$ cat config.mk
export PLATFORM = asap7
export DESIGN_NAME = fetch_stage
export DESIGN_NICKNAME = d
export VERILOG_FILES = /design/src/rtl/fetch_pkg.sv /design/src/rtl/fetch_fifo.sv /design/src/rtl/fetch_stage.sv
export SDC_FILE = /design/constraint.sdc
export NUM_CORES = 1
export LEC_CHECK = 0
export BUFFER_PORTS_ARGS = -buffer_cell BUFx2_ASAP7_75t_R
export CAP_MARGIN = 20
export CORE_UTILIZATION = 53
export CORNER = TC
export CTS_CLUSTER_DIAMETER = 50
export CTS_CLUSTER_SIZE = 20
export DETAILED_ROUTE_END_ITERATION = 6
export PLACE_DENSITY = 0.78
export SYNTH_ARGS = -nofsm -noshare
export SYNTH_HDL_FRONTEND = slang
export SYNTH_HIERARCHICAL = 1
export SYNTH_MINIMUM_KEEP_SIZE = 0
export SYNTH_SLANG_ARGS = --single-unit
export TNS_END_PERCENT = 5
$ cat constraint.sdc
# times in ps, capacitances in fF
create_clock -name clk -period 380 [get_ports clk]
set_input_delay 38 -clock clk [delete_from_list [all_inputs] [get_ports clk]]
set_output_delay 38 -clock clk [all_outputs]
set_load 5 [all_outputs]
$ cat src/rtl/fetch_pkg.sv
// Shared types and constants for the instruction-fetch stage.
package fetch_pkg;

  typedef enum logic {
    RUN,
    DRAIN
  } fetch_state_t;

  typedef struct packed {
    logic [31:0] pc;
    logic [31:0] inst;
  } fetch_entry_t;

  localparam logic [31:0] INST_NOP = 32'h0000_0013;

  localparam int unsigned FETCH_ENTRY_W = $bits(fetch_entry_t);

  // Clears the byte-offset bits so every fetch address is word aligned.
  function automatic logic [31:0] word_align(input logic [31:0] addr);
    return {addr[31:2], 2'b00};
  endfunction

endpackage

$ cat src/rtl/fetch_fifo.sv
// Small in-order FIFO with synchronous flush, same-cycle push/pop and an
// occupancy count. Used both for fetched instructions and for the pc tags
// of requests still waiting on memory.
module fetch_fifo #(
  parameter int unsigned DEPTH = 2,
  parameter int unsigned WIDTH = 32,
  localparam int unsigned PTR_W = (DEPTH > 1) ? $clog2(DEPTH) : 1,
  localparam int unsigned CNT_W = $clog2(DEPTH + 1)
) (
  input  logic             clk_i,
  input  logic             rst_i,
  input  logic             flush_i,
  input  logic             push_i,
  input  logic [WIDTH-1:0] push_data_i,
  input  logic             pop_i,
  output logic [WIDTH-1:0] head_data_o,
  output logic [CNT_W-1:0] count_o
);

  logic [WIDTH-1:0] mem_q [DEPTH];
  logic [PTR_W-1:0] rd_ptr_q, rd_ptr_d;
  logic [PTR_W-1:0] wr_ptr_q, wr_ptr_d;
  logic [CNT_W-1:0] count_q, count_d;
  logic             empty;
  logic             full;
  logic             do_push;
  logic             do_pop;

  // Pointers wrap explicitly so DEPTH need not be a power of two.
  function automatic logic [PTR_W-1:0] ptr_inc(input logic [PTR_W-1:0] p);
    if (p == PTR_W'(DEPTH - 1)) begin
      return '0;
    end
    return p + PTR_W'(1);
  endfunction

  assign empty       = (count_q == '0);
  assign full        = (count_q == CNT_W'(DEPTH));
  assign do_pop      = pop_i && !empty && !flush_i;
  assign do_push     = push_i && (!full || do_pop) && !flush_i;
  assign head_data_o = empty ? '0 : mem_q[rd_ptr_q];
  assign count_o     = count_q;

  // Next pointer/count values; a flush empties the queue and wins over push/pop.
  always_comb begin
    rd_ptr_d = rd_ptr_q;
    wr_ptr_d = wr_ptr_q;
    count_d  = count_q;
    if (flush_i) begin
      rd_ptr_d = '0;
      wr_ptr_d = '0;
      count_d  = '0;
    end else begin
      if (do_push) begin
        wr_ptr_d = ptr_inc(wr_ptr_q);
      end
      if (do_pop) begin
        rd_ptr_d = ptr_inc(rd_ptr_q);
      end
      case ({do_push, do_pop})
        2'b10:   count_d = count_q + CNT_W'(1);
        2'b01:   count_d = count_q - CNT_W'(1);
        default: count_d = count_q;
      endcase
    end
  end

  // Pointer and count registers with synchronous reset.
  always_ff @(posedge clk_i) begin
    if (rst_i) begin
      rd_ptr_q <= '0;
      wr_ptr_q <= '0;
      count_q  <= '0;
    end else begin
      rd_ptr_q <= rd_ptr_d;
      wr_ptr_q <= wr_ptr_d;
      count_q  <= count_d;
    end
  end

  // Storage array; contents are only ever read while the slot is occupied.
  always_ff @(posedge clk_i) begin
    if (do_push) begin
      mem_q[wr_ptr_q] <= push_data_i;
    end
  end

  // A push into a full queue is only legal alongside a pop.
  a_no_overflow : assert property (@(posedge clk_i) disable iff (rst_i)
    !(push_i && !flush_i && full && !pop_i));

  // Popping an empty queue means the caller lost track of occupancy.
  a_no_underflow : assert property (@(posedge clk_i) disable iff (rst_i)
    !(pop_i && !flush_i && empty));

endmodule

$ cat src/rtl/fetch_stage.sv
// Instruction-fetch stage: owns the pc, issues credit-limited word requests,
// tags them with their pc, buffers responses in order and hands them to
// decode. Redirects flush everything and drain stale in-flight responses.
module fetch_stage
  import fetch_pkg::*;
#(
  parameter logic [31:0] RESET_PC = 32'h0000_0000,
  parameter int unsigned DEPTH    = 2
) (
  input  logic        clk,
  input  logic        rst,
  output logic        imem_req_valid,
  output logic [31:0] imem_req_addr,
  input  logic        imem_req_ready,
  input  logic        imem_rsp_valid,
  input  logic [31:0] imem_rsp_data,
  input  logic        redirect_valid,
  input  logic [31:0] redirect_pc,
  output logic        inst_valid,
  output logic [31:0] inst_data,
  output logic [31:0] inst_pc,
  input  logic        inst_ready
);

  localparam int unsigned CNT_W = $clog2(DEPTH + 1);

  fetch_state_t       state_q, state_d;
  logic [31:0]        pc_q, pc_d;
  logic [CNT_W-1:0]   outstanding_q, outstanding_d;
  logic [CNT_W-1:0]   drop_cnt_q, drop_cnt_d;
  logic               started_q, started_d;

  logic               req_fire;
  logic               rsp_keep;
  logic [CNT_W:0]     in_use;
  logic               credit_ok;

  fetch_entry_t       entry_push;
  fetch_entry_t       entry_head;
  logic [CNT_W-1:0]   entry_count;
  logic [31:0]        tag_head;
  logic [CNT_W-1:0]   tag_count;

  assign req_fire   = imem_req_valid && imem_req_ready;
  assign rsp_keep   = imem_rsp_valid && (state_q == RUN) && !redirect_valid;
  assign in_use     = (CNT_W + 1)'(outstanding_q) + (CNT_W + 1)'(entry_count);
  assign credit_ok  = (in_use < (CNT_W + 1)'(DEPTH));
  assign entry_push = '{pc: tag_head, inst: imem_rsp_data};

  assign inst_valid = (entry_count != '0);
  assign inst_data  = entry_head.inst;
  assign inst_pc    = entry_head.pc;

  // pc of every accepted request, popped as its response comes back.
  fetch_fifo #(
    .DEPTH (DEPTH),
    .WIDTH (32)
  ) u_tag_q (
    .clk_i       (clk),
    .rst_i       (rst),
    .flush_i     (redirect_valid),
    .push_i      (req_fire && !redirect_valid),
    .push_data_i (imem_req_addr),
    .pop_i       (rsp_keep),
    .head_data_o (tag_head),
    .count_o     (tag_count)
  );

  // Instruction buffer presented to decode; head is the oldest instruction.
  fetch_fifo #(
    .DEPTH (DEPTH),
    .WIDTH (FETCH_ENTRY_W)
  ) u_inst_q (
    .clk_i       (clk),
    .rst_i       (rst),
    .flush_i     (redirect_valid),
    .push_i      (rsp_keep),
    .push_data_i (entry_push),
    .pop_i       (inst_valid && inst_ready && !redirect_valid),
    .head_data_o (entry_head),
    .count_o     (entry_count)
  );

  // Next-state and request logic: credit-limited fetch in RUN, silent drain after a redirect.
  always_comb begin
    state_d        = state_q;
    pc_d           = pc_q;
    drop_cnt_d     = drop_cnt_q;
    started_d      = 1'b1;
    imem_req_valid = 1'b0;
    imem_req_addr  = pc_q;
    outstanding_d  = outstanding_q - CNT_W'(imem_rsp_valid) + CNT_W'(req_fire);

    if (req_fire) begin
      pc_d = pc_q + 32'd4;
    end

    case (state_q)
      RUN: begin
        imem_req_valid = started_q && credit_ok;
        if (redirect_valid) begin
          pc_d       = word_align(redirect_pc);
          drop_cnt_d = outstanding_d;
          state_d    = (outstanding_d == '0) ? RUN : DRAIN;
        end
      end
      DRAIN: begin
        if (redirect_valid) begin
          pc_d = word_align(redirect_pc);
        end
        if (imem_rsp_valid) begin
          drop_cnt_d = drop_cnt_q - CNT_W'(1);
          if (drop_cnt_q == CNT_W'(1)) begin
            state_d = RUN;
          end
        end
      end
      default: begin
        state_d = RUN;
      end
    endcase
  end

  // State registers; started_q holds requests off for the first cycle out of reset.
  always_ff @(posedge clk) begin
    if (rst) begin
      state_q       <= RUN;
      pc_q          <= RESET_PC;
      outstanding_q <= '0;
      drop_cnt_q    <= '0;
      started_q     <= 1'b0;
    end else begin
      state_q       <= state_d;
      pc_q          <= pc_d;
      outstanding_q <= outstanding_d;
      drop_cnt_q    <= drop_cnt_d;
      started_q     <= started_d;
    end
  end

  // While fetching normally every outstanding request has exactly one pc tag.
  a_tags_match : assert property (@(posedge clk) disable iff (rst)
    (state_q != RUN) || (tag_count == outstanding_q));

endmodule
==> key figures, run 1 <==
Power
  – Leakage power: 0.1844 uW
  – Pwr Total: 1836 uW
  – Pwr dens: 9306 mW/mm2
  – Worst VDD drop: 3.209 mV

Placed design
  – Placer congestion estimate: 0.5379
  – Placed cell area: 184.2 um2
  – I/O Buffers: 163
  – HPWL after DPL: 2.335 mm

STA
  – Tmin final: 409.7 ps
  – F_max: 2441 MHz
  – Ratio of final minimum period to clock period: 107.8%
  – RSZ-0062 raised after global routing: yes
  – Worst hold margin: 3.872 ps
  – Worst setup margin: -29.73 ps
  – Setup violations, final: 29
  – Final max-slew violation count: 0
  – Worst clock skew: 6.686 ps
  – Final hold vios: 0
  – Slew HR: 31.93%
  – Slew @ Worst Pin: 217.8 ps

Die
  – Initial Util: 53.78%
  – Die width: 20.30 um
  – I/O pin cnt: 168
  – DIE AREA: 412.3 um2
  – FP Rows: 67
  – Die height: 20.30 um
  – Core area: 330.2 um2

Cells and area
  – Area Overhead vs Synth: 11.08%
  – Antenna cells: 0
  – Share of layout cells above drive strength 1: 41.67%
  – Layout net count: 1719
  – Finished Cell Area: 197.3 um2

Synth
  – Ys async rst share: 0%
  – Post-Synthesis Cells: 1436
  – Top_reg_cell synth: DFFHQNx1
  – Top-area cell type share of the netlist area: 39.08%
  – Ys Warns: 34
  – Synth top area cells: DFFHQNx1 (39%), OA211x2 (6.5%), AND4x1 (6.1%)
  – Mapped Area: 177.6 um2
  – Most frequent cell after synthesis: INVx1
  – #FFs+latches synth: 238
  – Post-synth top area cell: DFFHQNx1
  – Sequential element share of the synthesized area: 39.08%
  – Average size of a mapped cell: 0.1237 um2
  – Commonest cells post-synth: INVx1 (240), DFFHQNx1 (238), NAND2x1 (111)
  – Distinct cells, synth: 36

Detailed routing
  – Via density: 7.729
  – Vias: 13840
  – WL M2: 1.487 mm
  – Iter 0 DRT Violations: 442
  – First-pass DRT Iterations: 4
  – Routed WL: 3.851 mm
  – Routed wl M4: 430 um
  – Wire per inst: 2.151 um
  – M3 WL: 1.856 mm
  – Final ANT Viol Nets: 0
  – Uppermost layer routed: M5
  – DRC violations left: 0

Worst hold path
  – Worst hold path cell count: 4
  – Hold Crit Class: in -> reg
  – Hold Crit Endpoint: imem_req_addr[15]
  – HP Start: redirect_pc[15]

Setup path
  – WP data arrival: 372 ps
  – R2R Path Start: u_inst_q/count_o[1]
  – Worst-path fanout max: 100
  – Startpoint types: register
  – Reg-to-reg endpoint: u_tag_q/mem_q[0][26]
  – Setup crit end kind: output port
  – R2r setup slk: 9 ps
  – Crit Path Class: reg -> out
  – Register-to-Register Path Depth: 8
  – WP data required: 342 ps

Outcome
  – Failing checks: setup timing
  – Status: finished with violations

Global routing
  – GRT Util Overall: 10.84%
  – First-pass GRT wire length: 6.007 mm
  – Largest net degree at the start of global routing: 145
  – Grt total ovfl: 0
  – Number of global-route vias before repair: 12360

Clocking
  – Clock slew at reported path FFs: 27 ps
  – Max H-tree Level: 1
  – Bufs on Longest Clock Path: 3
  – Skew-Pair Late Insertion Delay: 92 ps
  – CTS tree: built
  – Root buffer cell: BUFx4
  – Clk sinks: 238
  – Post-CTS Setup Bufs: 0
  – Cts bufs inserted: 15

Job
  – Maxcap violations: 0
placed cells by master (no fill, tap or decap), types with 2 or more instances in the layout:
master / n
BUFx2: 305
AO31x2: 3
BUFx4: 3
AO221x1: 10
NOR2x1: 32
DFFHQNx1: 234
BUFx10: 2
OR5x1: 6
INVx1: 239
OAI21x1: 7
BUFx3: 23
DFFHQNx2: 2
AO21x2: 90
INVx2: 3
AND5x1: 4
AND3x1: 22
AO32x1: 17
XNOR2x2: 11
AND4x1: 107
BUFx6f: 4
OA211x2: 99
AO21x1: 18
XOR2x2: 2
NAND2x1: 111
OA31x2: 2
OR2x2: 6
BUFx8: 14
OR3x1: 22
AOI21x1: 5
AOI211x1: 3
AO22x1: 16
INVx3: 3
DFFHQNx3: 2
TIELOx1: 6
AND2x2: 10
OA21x2: 102
OR4x1: 106
final cells by class:
cell class	count	area [um2]
clock buffers	24	3.106
well taps	134	3.907
flip-flops and latches	238	69.49
inverters	246	10.95
fillers	1698	132.9
tie cells	6	0.2624
multi-input cells	814	84.53
repair buffers	328	25.00
registers in the layout, summed over array words and instances (netlist names), named ones only:
| register | cells |
|---|---|
| u_tag_q/count_o | 2 |
| state_q | 1 |
| drop_cnt_q | 2 |
| u_tag_q/rd_ptr_q | 1 |
| u_inst_q/wr_ptr_q | 1 |
| u_inst_q/mem_q | 128 |
| u_tag_q/mem_q | 64 |
| outstanding_q | 2 |
| imem_req_addr | 30 |
| started_q | 1 |
| u_inst_q/rd_ptr_q | 1 |
| u_tag_q/wr_ptr_q | 1 |
| u_inst_q/count_o | 2 |
worst max-delay path by stage:
stage | start | endpoint | depth (start not counted)
after CTS | register | inst_pc[28] | 4
after global placement | u_inst_q/count_o[1] | u_tag_q/mem_q[0][26] | 8
final | register | inst_pc[13] | 3
after floorplan | u_inst_q/count_o[1] | u_tag_q/mem_q[0][16] | 10
after detailed placement | u_inst_q/count_o[1] | u_tag_q/mem_q[0][29] | 8
after global routing | register | inst_data[16] | 4
kinds of logic (layout without fill, tap and decap cells):
logic type / after synthesis / count (layout) / share of synthesized area (%)
compound gates: 372 / 372 / 23.27
xor+xnor: 13 / 13 / 1.174
buf+inv: 383 / 598 / 13.29
flops: 238 / 238 / 39.08
other cells: 1 / 6 / 0.02463
simple gates: 429 / 429 / 23.16
metrics by stage:
step	std cells	util, %	worst slack (ps)	setup TNS [ps]
2_1_floorplan	1441	-	3.429	0
3_3_place_gp	1631	55.80	27.85	0
3_5_place_dp	1631	55.80	23.02	0
4_1_cts	1784	59.59	4.055	0
5_1_grt	1790	59.74	-8.945	-173.4
6_report	1790	59.74	-29.73	-561.7
critical path, stage by stage, from the launching register on:
cell and delay [ps]:
DFFHQNx3 72, BUFx8 44, OA211x2 73, BUFx2 31
power by group:
group          total, uW  switching, uW  leakage (uW)  internal [uW]
sequential          1030           66.8        0.0538            963
combinational        431            206         0.127            224
clock                375            227       0.00391            148
total               1840            500         0.184           1340
routing by layer:
layer	track usage (%)	vias to the layer above
M6	0	0
M3	22.37	952
M7	0	-
M4	2.393	83
M2	26.27	7399
M5	1.407	0
M1	-	5401
repair_timing:
action	4_1_cts	5_1_grt
hold buffers	129	6
endpoints found under the hold margin	95	6
resized for setup	0	2
endpoints found under the setup margin	0	48
Note: power is estimated with default switching activity, not from simulation.
==> run 2, diff against run 1 <==
--- a/config.mk
+++ b/config.mk
@@ -13,6 +13,7 @@
 export CTS_CLUSTER_SIZE = 20
 export DETAILED_ROUTE_END_ITERATION = 6
 export PLACE_DENSITY = 0.78
+export RECOVER_POWER = 100
 export SYNTH_ARGS = -nofsm -noshare
 export SYNTH_HDL_FRONTEND = slang
 export SYNTH_HIERARCHICAL = 1
==> run 2 against run 1 <==
  * The flow still finishes with violations (setup timing)
  * Maximum frequency up 2.1%
  * Design area about the same
  * Total power about the same
  * Register-to-register slack about the same
  * Sequential power about the same
  * Critical path depth unchanged
  * Sequential share of layout area about the same
  * Die area unchanged
  * Global-route usage unchanged
  * Critical path type unchanged
  * Critical endpoint is now inst_data[17]
==> key figures, run 2 (synthesis results as in run 1) <==
Outcome
  – Status: finished with violations (unchanged)
  – Failing checks: setup timing (unchanged)

Clocking
  – Clock slew at reported path FFs: 26 ps (was 27 ps)
  – Max H-tree Level: 1 (unchanged)
  – Clk sinks: 238 (unchanged)
  – CTS tree: built (unchanged)
  – Root buffer cell: BUFx4 (unchanged)
  – Bufs on Longest Clock Path: 3 (unchanged)
  – Cts bufs inserted: 15 (unchanged)
  – Skew-Pair Late Insertion Delay: 90 ps (was 92 ps)

Setup path
  – CP Buf/Inv Count: 2 (unchanged)
  – Crit-path slowest cell: DFFHQNx3 (was OA211x2)
  – Delay-heaviest family, CP: buffers and inverters (unchanged)
  – CP max stage delay: 72 ps (was 73 ps)
  – WP data arrival: 363 ps (was 372 ps)
  – Startpoint types: register (unchanged)
  – Worst-path fanout max: 100 (unchanged)
  – Setup crit end kind: output port (unchanged)
  – Crit Path Class: reg -> out (unchanged)
  – WP data required: 342 ps (about the same)
  – CP cell instances: BUFx8 > OA211x2 > BUFx2 (unchanged)

Detailed routing
  – Wire per inst: 2.146 um (was 2.151 um)
  – First-pass DRT Iterations: 4 (unchanged)
  – Iter 0 DRT Violations: 481 (was 442)
  – Final ANT Viol Nets: 0 (unchanged)
  – DRC violations left: 0 (unchanged)
  – Vias: 13820 (was 13840)
  – Routed WL: 3.842 mm (was 3.851 mm)
  – Via density: 7.719 (was 7.729)

Die
  – Core area: 330.2 um2 (unchanged)
  – Die height: 20.30 um (unchanged)
  – FP Rows: 67 (unchanged)
  – I/O pin cnt: 168 (unchanged)
  – Die width: 20.30 um (unchanged)
  – DIE AREA: 412.3 um2 (unchanged)
  – Initial Util: 53.78% (unchanged)

STA
  – Final max-slew violation count: 0 (unchanged)
  – RSZ-0062 raised after global routing: yes (unchanged)
  – Slew @ Worst Pin: 205.2 ps (was 217.8 ps)
  – Worst setup margin: -21.32 ps (was -29.73 ps)
  – Worst clock skew: 6.533 ps (was 6.686 ps)
  – F_max: 2492 MHz (was 2441 MHz)
  – Final hold vios: 0 (unchanged)
  – Tmin final: 401.3 ps (was 409.7 ps)
  – Slew HR: 35.87% (was 31.93%)
  – Setup Total Neg Slack: -424.1 ps (was -561.7 ps)
  – Setup violations, final: 28 (was 29)
  – Ratio of final minimum period to clock period: 105.6% (was 107.8%)

Cells and area
  – Max reg flops: 128 (unchanged)
  – Share of layout cells above drive strength 1: 41.67% (unchanged)
  – Finished Cell Area: 197.1 um2 (was 197.3 um2)
  – Layout net count: 1719 (unchanged)
  – Core Util, Final: 59.70% (was 59.74%)
  – Most common cell after layout, fill and taps aside: BUFx2 (unchanged)
  – Fill cell total of the finished layout: 1703 (was 1698)
  – Antenna cells: 0 (unchanged)
  – Most flop-heavy register: u_inst_q/mem_q (unchanged)
  – Area Overhead vs Synth: 11.01% (was 11.08%)
  – Most frequent cells in the layout: BUFx2 (311), INVx1 (239), DFFHQNx1 (234), NAND2x1 (111), AND4x1 (107) (was BUFx2 (305), INVx1 (239), DFFHQNx1 (234), NAND2x1 (111), AND4x1 (107))

Job
  – Maxcap violations: 0 (unchanged)

Power
  – Pwr dens: 9308 mW/mm2 (was 9306 mW/mm2)
  – Pwr Total: 1835 uW (was 1836 uW)
  – Worst VDD drop: 3.222 mV (was 3.209 mV)
  – Leakage power: 0.1839 uW (was 0.1844 uW)

Global routing
  – GRT Util Overall: 10.84% (unchanged)
  – Grt total ovfl: 0 (unchanged)
  – Number of global-route vias before repair: 12360 (unchanged)
  – Largest net degree at the start of global routing: 145 (unchanged)
  – First-pass GRT wire length: 6.007 mm (unchanged)

Placed design
  – Placer congestion estimate: 0.5379 (unchanged)
  – Pre-CTS setup slack: 23.02 ps (unchanged)
  – I/O Buffers: 163 (unchanged)
  – Placed cell area: 184.2 um2 (unchanged)
  – HPWL after DPL: 2.335 mm (unchanged)

Worst hold path
  – Hold Crit Class: in -> reg (unchanged)
==> run 2: cell types whose count changed in the layout (fill, tap and decap cells not counted) <==
| cell | delta |
|---|---|
| BUFx3 | -6 |
| BUFx6f | -1 |
| BUFx4 | +1 |
| BUFx2 | +6 |
==> run 2: final cells by class <==
cell class / count / area (um2) / area share [%]
Multi-Input combinational cell: 814 / 84.53 / 42.88
Sequential cell: 238 / 69.49 / 35.25
Timing Repair Buffer: 328 / 24.87 / 12.62
Inverter: 246 / 10.95 / 5.555
Tap cell: 134 / 3.907 / 1.982
Clock buffer: 24 / 3.106 / 1.575
Tie cell: 6 / 0.2624 / 0.1331
==> run 2: path summary, 6_finish.rpt <==
path / endpoint / slack, ps / cells past startpoint / from
max: inst_data[17] / -21 / 3 / register
min: imem_req_addr[15] / 5 / 4 / redirect_pc[15]
max reg2reg: u_tag_q/mem_q[0][26] / 11 / 8 / u_inst_q/count_o[1]
min reg2reg: u_inst_q/mem_q[1][56] / 67 / 2 / u_inst_q/mem_q[1][56]
==> run 2: power by group <==
| group | leakage (uW) | switching (uW) | internal [uW] |
|---|---|---|---|
| clock | 0.00391 | 227 | 148 |
| combinational | 0.126 | 206 | 223 |
| sequential | 0.0538 | 66.8 | 963 |
| total | 0.184 | 500 | 1330 |
==> run 2: routing by layer <==
layer  wire length [um]  GRT usage (%)
M7                    0              0
M2                 1498          26.27
M4                  420          2.393
M3                 1846          22.37
M6                    0              0
M5                   77          1.407
==> run 2: through the flow <==
stage               instances  hold WS (ps)
global placement         1631         61.94
floorplan                1441         44.95
global route             1790        0.7639
detailed placement       1631         62.65
CTS                      1784        0.5407
finish                   1790         4.839
==> run 2: what timing repair did <==
action | 4_1_cts | 5_1_grt
gates resized for setup | 0 | 2
hold buffers | 129 | 6
hold endpoints to repair | 95 | 6
setup endpoints to repair | 0 | 48
setup buffers | 0 | 0
==> run 2: tightest hold or removal path: stages <==
cell and delay, ps:
BUFx2 15, BUFx2 17, BUFx2 17, AO221x1 25
==> run 3, diff against run 2 <==
--- a/config.mk
+++ b/config.mk
@@ -12,6 +12,7 @@
 export CTS_CLUSTER_DIAMETER = 50
 export CTS_CLUSTER_SIZE = 20
 export DETAILED_ROUTE_END_ITERATION = 6
+export HOLD_SLACK_MARGIN = 5.0
 export PLACE_DENSITY = 0.78
 export RECOVER_POWER = 100
 export SYNTH_ARGS = -nofsm -noshare
==> run 3 against run 2 <==
  * The flow still finishes with violations (setup timing)
  * Hold slack improved by 5.5 ps
  * Maximum frequency decreased by 2.1%
  * Clock-buffer cell count is the same
  * Via count grew 0.14%
  * Core utilization increased by 0.26 points
  * Routed wire length is 1.1% higher
  * Combinational power barely moved
  * Non-clock buffer count increased by 12
  * Worst setup slack worse by 8.7 ps
  * Final cell count grew 0.67%
  * Sequential share of layout area down 0.16 points
  * Critical endpoint is now inst_data[25]
  * Largest cell class unchanged
  * Highest routed layer unchanged
==> key figures, run 3 (synthesis results as in run 1) <==
Outcome
  – Status: finished with violations (unchanged)
  – Failing checks: setup timing (unchanged)

Global routing
  – Grt total ovfl: 0 (unchanged)
  – Grt M4 use: 2.479% (was 2.393%)
  – Most Crowded Layer GR: M2 (unchanged)
  – GRT Util Overall: 10.92% (was 10.84%)
  – Number of global-route vias before repair: 12430 (was 12360)
  – M2 Use GR: 26.39% (was 26.27%)
  – Largest net degree at the start of global routing: 145 (unchanged)
  – First-pass GRT wire length: 6.046 mm (was 6.007 mm)
  – M3 usage: 22.56% (was 22.37%)

STA
  – Ratio of final minimum period to clock period: 107.9% (was 105.6%)
  – Final hold vios: 0 (unchanged)
  – Worst clock skew: 6.145 ps (was 6.533 ps)
  – Final max-slew violation count: 0 (unchanged)
  – Setup violations, final: 27 (was 28)
  – Slew @ Worst Pin: 217.4 ps (was 205.2 ps)
  – Worst setup margin: -30.06 ps (was -21.32 ps)
  – Tmin final: 410.1 ps (was 401.3 ps)
  – F_max: 2439 MHz (was 2492 MHz)
  – RSZ-0062 raised after global routing: yes (unchanged)
  – Slew HR: 32.05% (was 35.87%)

Clocking
  – Clock slew at reported path FFs: 24 ps (was 26 ps)
  – Bufs on Longest Clock Path: 3 (unchanged)
  – Post-CTS Setup Bufs: 0 (unchanged)
  – Cts bufs inserted: 15 (unchanged)
  – Max H-tree Level: 1 (unchanged)
  – Root buffer cell: BUFx4 (unchanged)
  – CTS tree: built (unchanged)
  – Skew-Pair Late Insertion Delay: 90 ps (about the same)
  – Clk sinks: 238 (unchanged)

Cells and area
  – Max reg flops: 128 (unchanged)
  – Most flop-heavy register: u_inst_q/mem_q (unchanged)
  – Layout net count: 1731 (was 1719)
  – Most common cell after layout, fill and taps aside: BUFx2 (unchanged)
  – Finished Cell Area: 198.0 um2 (was 197.1 um2)
  – Most frequent cells in the layout: BUFx2 (323), INVx1 (239), DFFHQNx1 (234), NAND2x1 (111), AND4x1 (107) (was BUFx2 (311), INVx1 (239), DFFHQNx1 (234), NAND2x1 (111), AND4x1 (107))
  – Core Util, Final: 59.97% (was 59.70%)
  – Antenna cells: 0 (unchanged)
  – Share of layout cells above drive strength 1: 42.09% (was 41.67%)
  – Final Instance Count excl. Fillers: 1802 (was 1790)
  – Area Overhead vs Synth: 11.50% (was 11.01%)

Setup path
  – CP max stage delay: 73 ps (was 72 ps)
  – WP data arrival: 372 ps (was 363 ps)
  – Crit Path Class: reg -> out (unchanged)
  – WP data required: 342 ps (about the same)
  – Crit-path slowest cell: OA211x2 (was DFFHQNx3)
  – Startpoint types: register (unchanged)
  – Worst-path fanout max: 100 (unchanged)
  – Setup crit end kind: output port (unchanged)
  – Delay-heaviest family, CP: buffers and inverters (unchanged)
  – CP Buf/Inv Count: 2 (unchanged)
  – CP cell instances: BUFx8 > OA211x2 > BUFx2 (unchanged)

Die
  – Die height: 20.30 um (unchanged)
  – Die width: 20.30 um (unchanged)
  – DIE AREA: 412.3 um2 (unchanged)
  – Core area: 330.2 um2 (unchanged)
  – Initial Util: 53.78% (unchanged)
  – FP Rows: 67 (unchanged)
  – I/O pin cnt: 168 (unchanged)

Detailed routing
  – Final ANT Viol Nets: 0 (unchanged)
  – Vias: 13840 (was 13820)
  – First-pass DRT Iterations: 4 (unchanged)
  – Routed wl M4: 437 um (was 420 um)
  – Iter 0 DRT Violations: 391 (was 481)
  – M3 WL: 1.877 mm (was 1.846 mm)
  – DRC violations left: 0 (unchanged)
  – Via density: 7.678 (was 7.719)
  – Routed WL: 3.884 mm (was 3.842 mm)
  – Wire per inst: 2.155 um (was 2.146 um)
  – WL M2: 1.490 mm (was 1.498 mm)

Job
  – Maxcap violations: 0 (unchanged)

Placed design
  – I/O Buffers: 163 (unchanged)
  – HPWL after DPL: 2.335 mm (unchanged)
  – Placer congestion estimate: 0.5379 (unchanged)
  – Placed cell area: 184.2 um2 (unchanged)
  – Cells after DPL: 1631 (unchanged)

Power
  – Leakage power: 0.1850 uW (was 0.1839 uW)
  – Pwr dens: 9280 mW/mm2 (was 9308 mW/mm2)
  – Worst VDD drop: 3.218 mV (was 3.222 mV)
  – Pwr Total: 1837 uW (was 1835 uW)

Worst hold path
  – Hold Crit Class: in -> reg (unchanged)
run 3: cell count changes in the layout (fill, tap and decap cells not counted), sizes merged:
| cell | delta |
|---|---|
| BUF | +12 |
run 3: what timing repair did:
action,4_1_cts,5_1_grt
hold endpoints to repair,96,3
hold buffers,144,3
setup endpoints to repair,0,48
gates resized for setup,0,2
run 3: layer usage:
metal | vias up | part of all wire, %
M7 | - | 0
M6 | 0 | 0
M5 | 0 | 2.0
M4 | 84 | 11
M3 | 944 | 48
M2 | 7383 | 38
M1 | 5425 | -
run 3: path summary, 6_finish.rpt:
kind / start / to / slack [ps] / cells past startpoint
worst min register to register: u_inst_q/mem_q[1][56] / u_inst_q/mem_q[1][56] / 67 / 2
worst max-delay path: register / inst_data[25] / -30 / 3
worst max register to register: u_inst_q/count_o[1] / u_tag_q/mem_q[0][26] / 10 / 8
worst min-delay path: imem_rsp_data[14] / u_inst_q/mem_q[1][14] / 10 / 4
run 3: through the flow:
| step | setup slack (ps) | setup TNS (ps) | hold slack (ps) |
|---|---|---|---|
| 2_1_floorplan | 3.429 | 0 | 44.95 |
| 3_3_place_gp | 27.85 | 0 | 61.94 |
| 3_5_place_dp | 23.02 | 0 | 62.65 |
| 4_1_cts | 4.055 | 0 | 7.320 |
| 5_1_grt | -11.55 | -195.5 | 5.187 |
| 6_report | -30.06 | -615.4 | 10.34 |
run 3: layout make-up:
type                            count  area, um2
Inverter                          246      10.95
Clock buffer                       24      3.106
Tap cell                          134      3.907
Tie cell                            6     0.2624
Timing Repair Buffer              340      25.75
Fill cell                        1691      132.2
Sequential cell                   238      69.49
Multi-Input combinational cell    814      84.53
run 3: worst register-to-register path, delay by kind of cell (launching register included):
kind                   cells  stage delay (ps)
and+or+nand+nor            3              162
buffers and inverters      3               59
DFF                        1               64
AOI/OAI and AO/OA          2               81
run 3: report_power, final:
part           switching, uW  internal, uW  leakage [uW]
Combinational            207           225         0.127
Sequential              66.8           963        0.0538
Clock                    227           148       0.00391
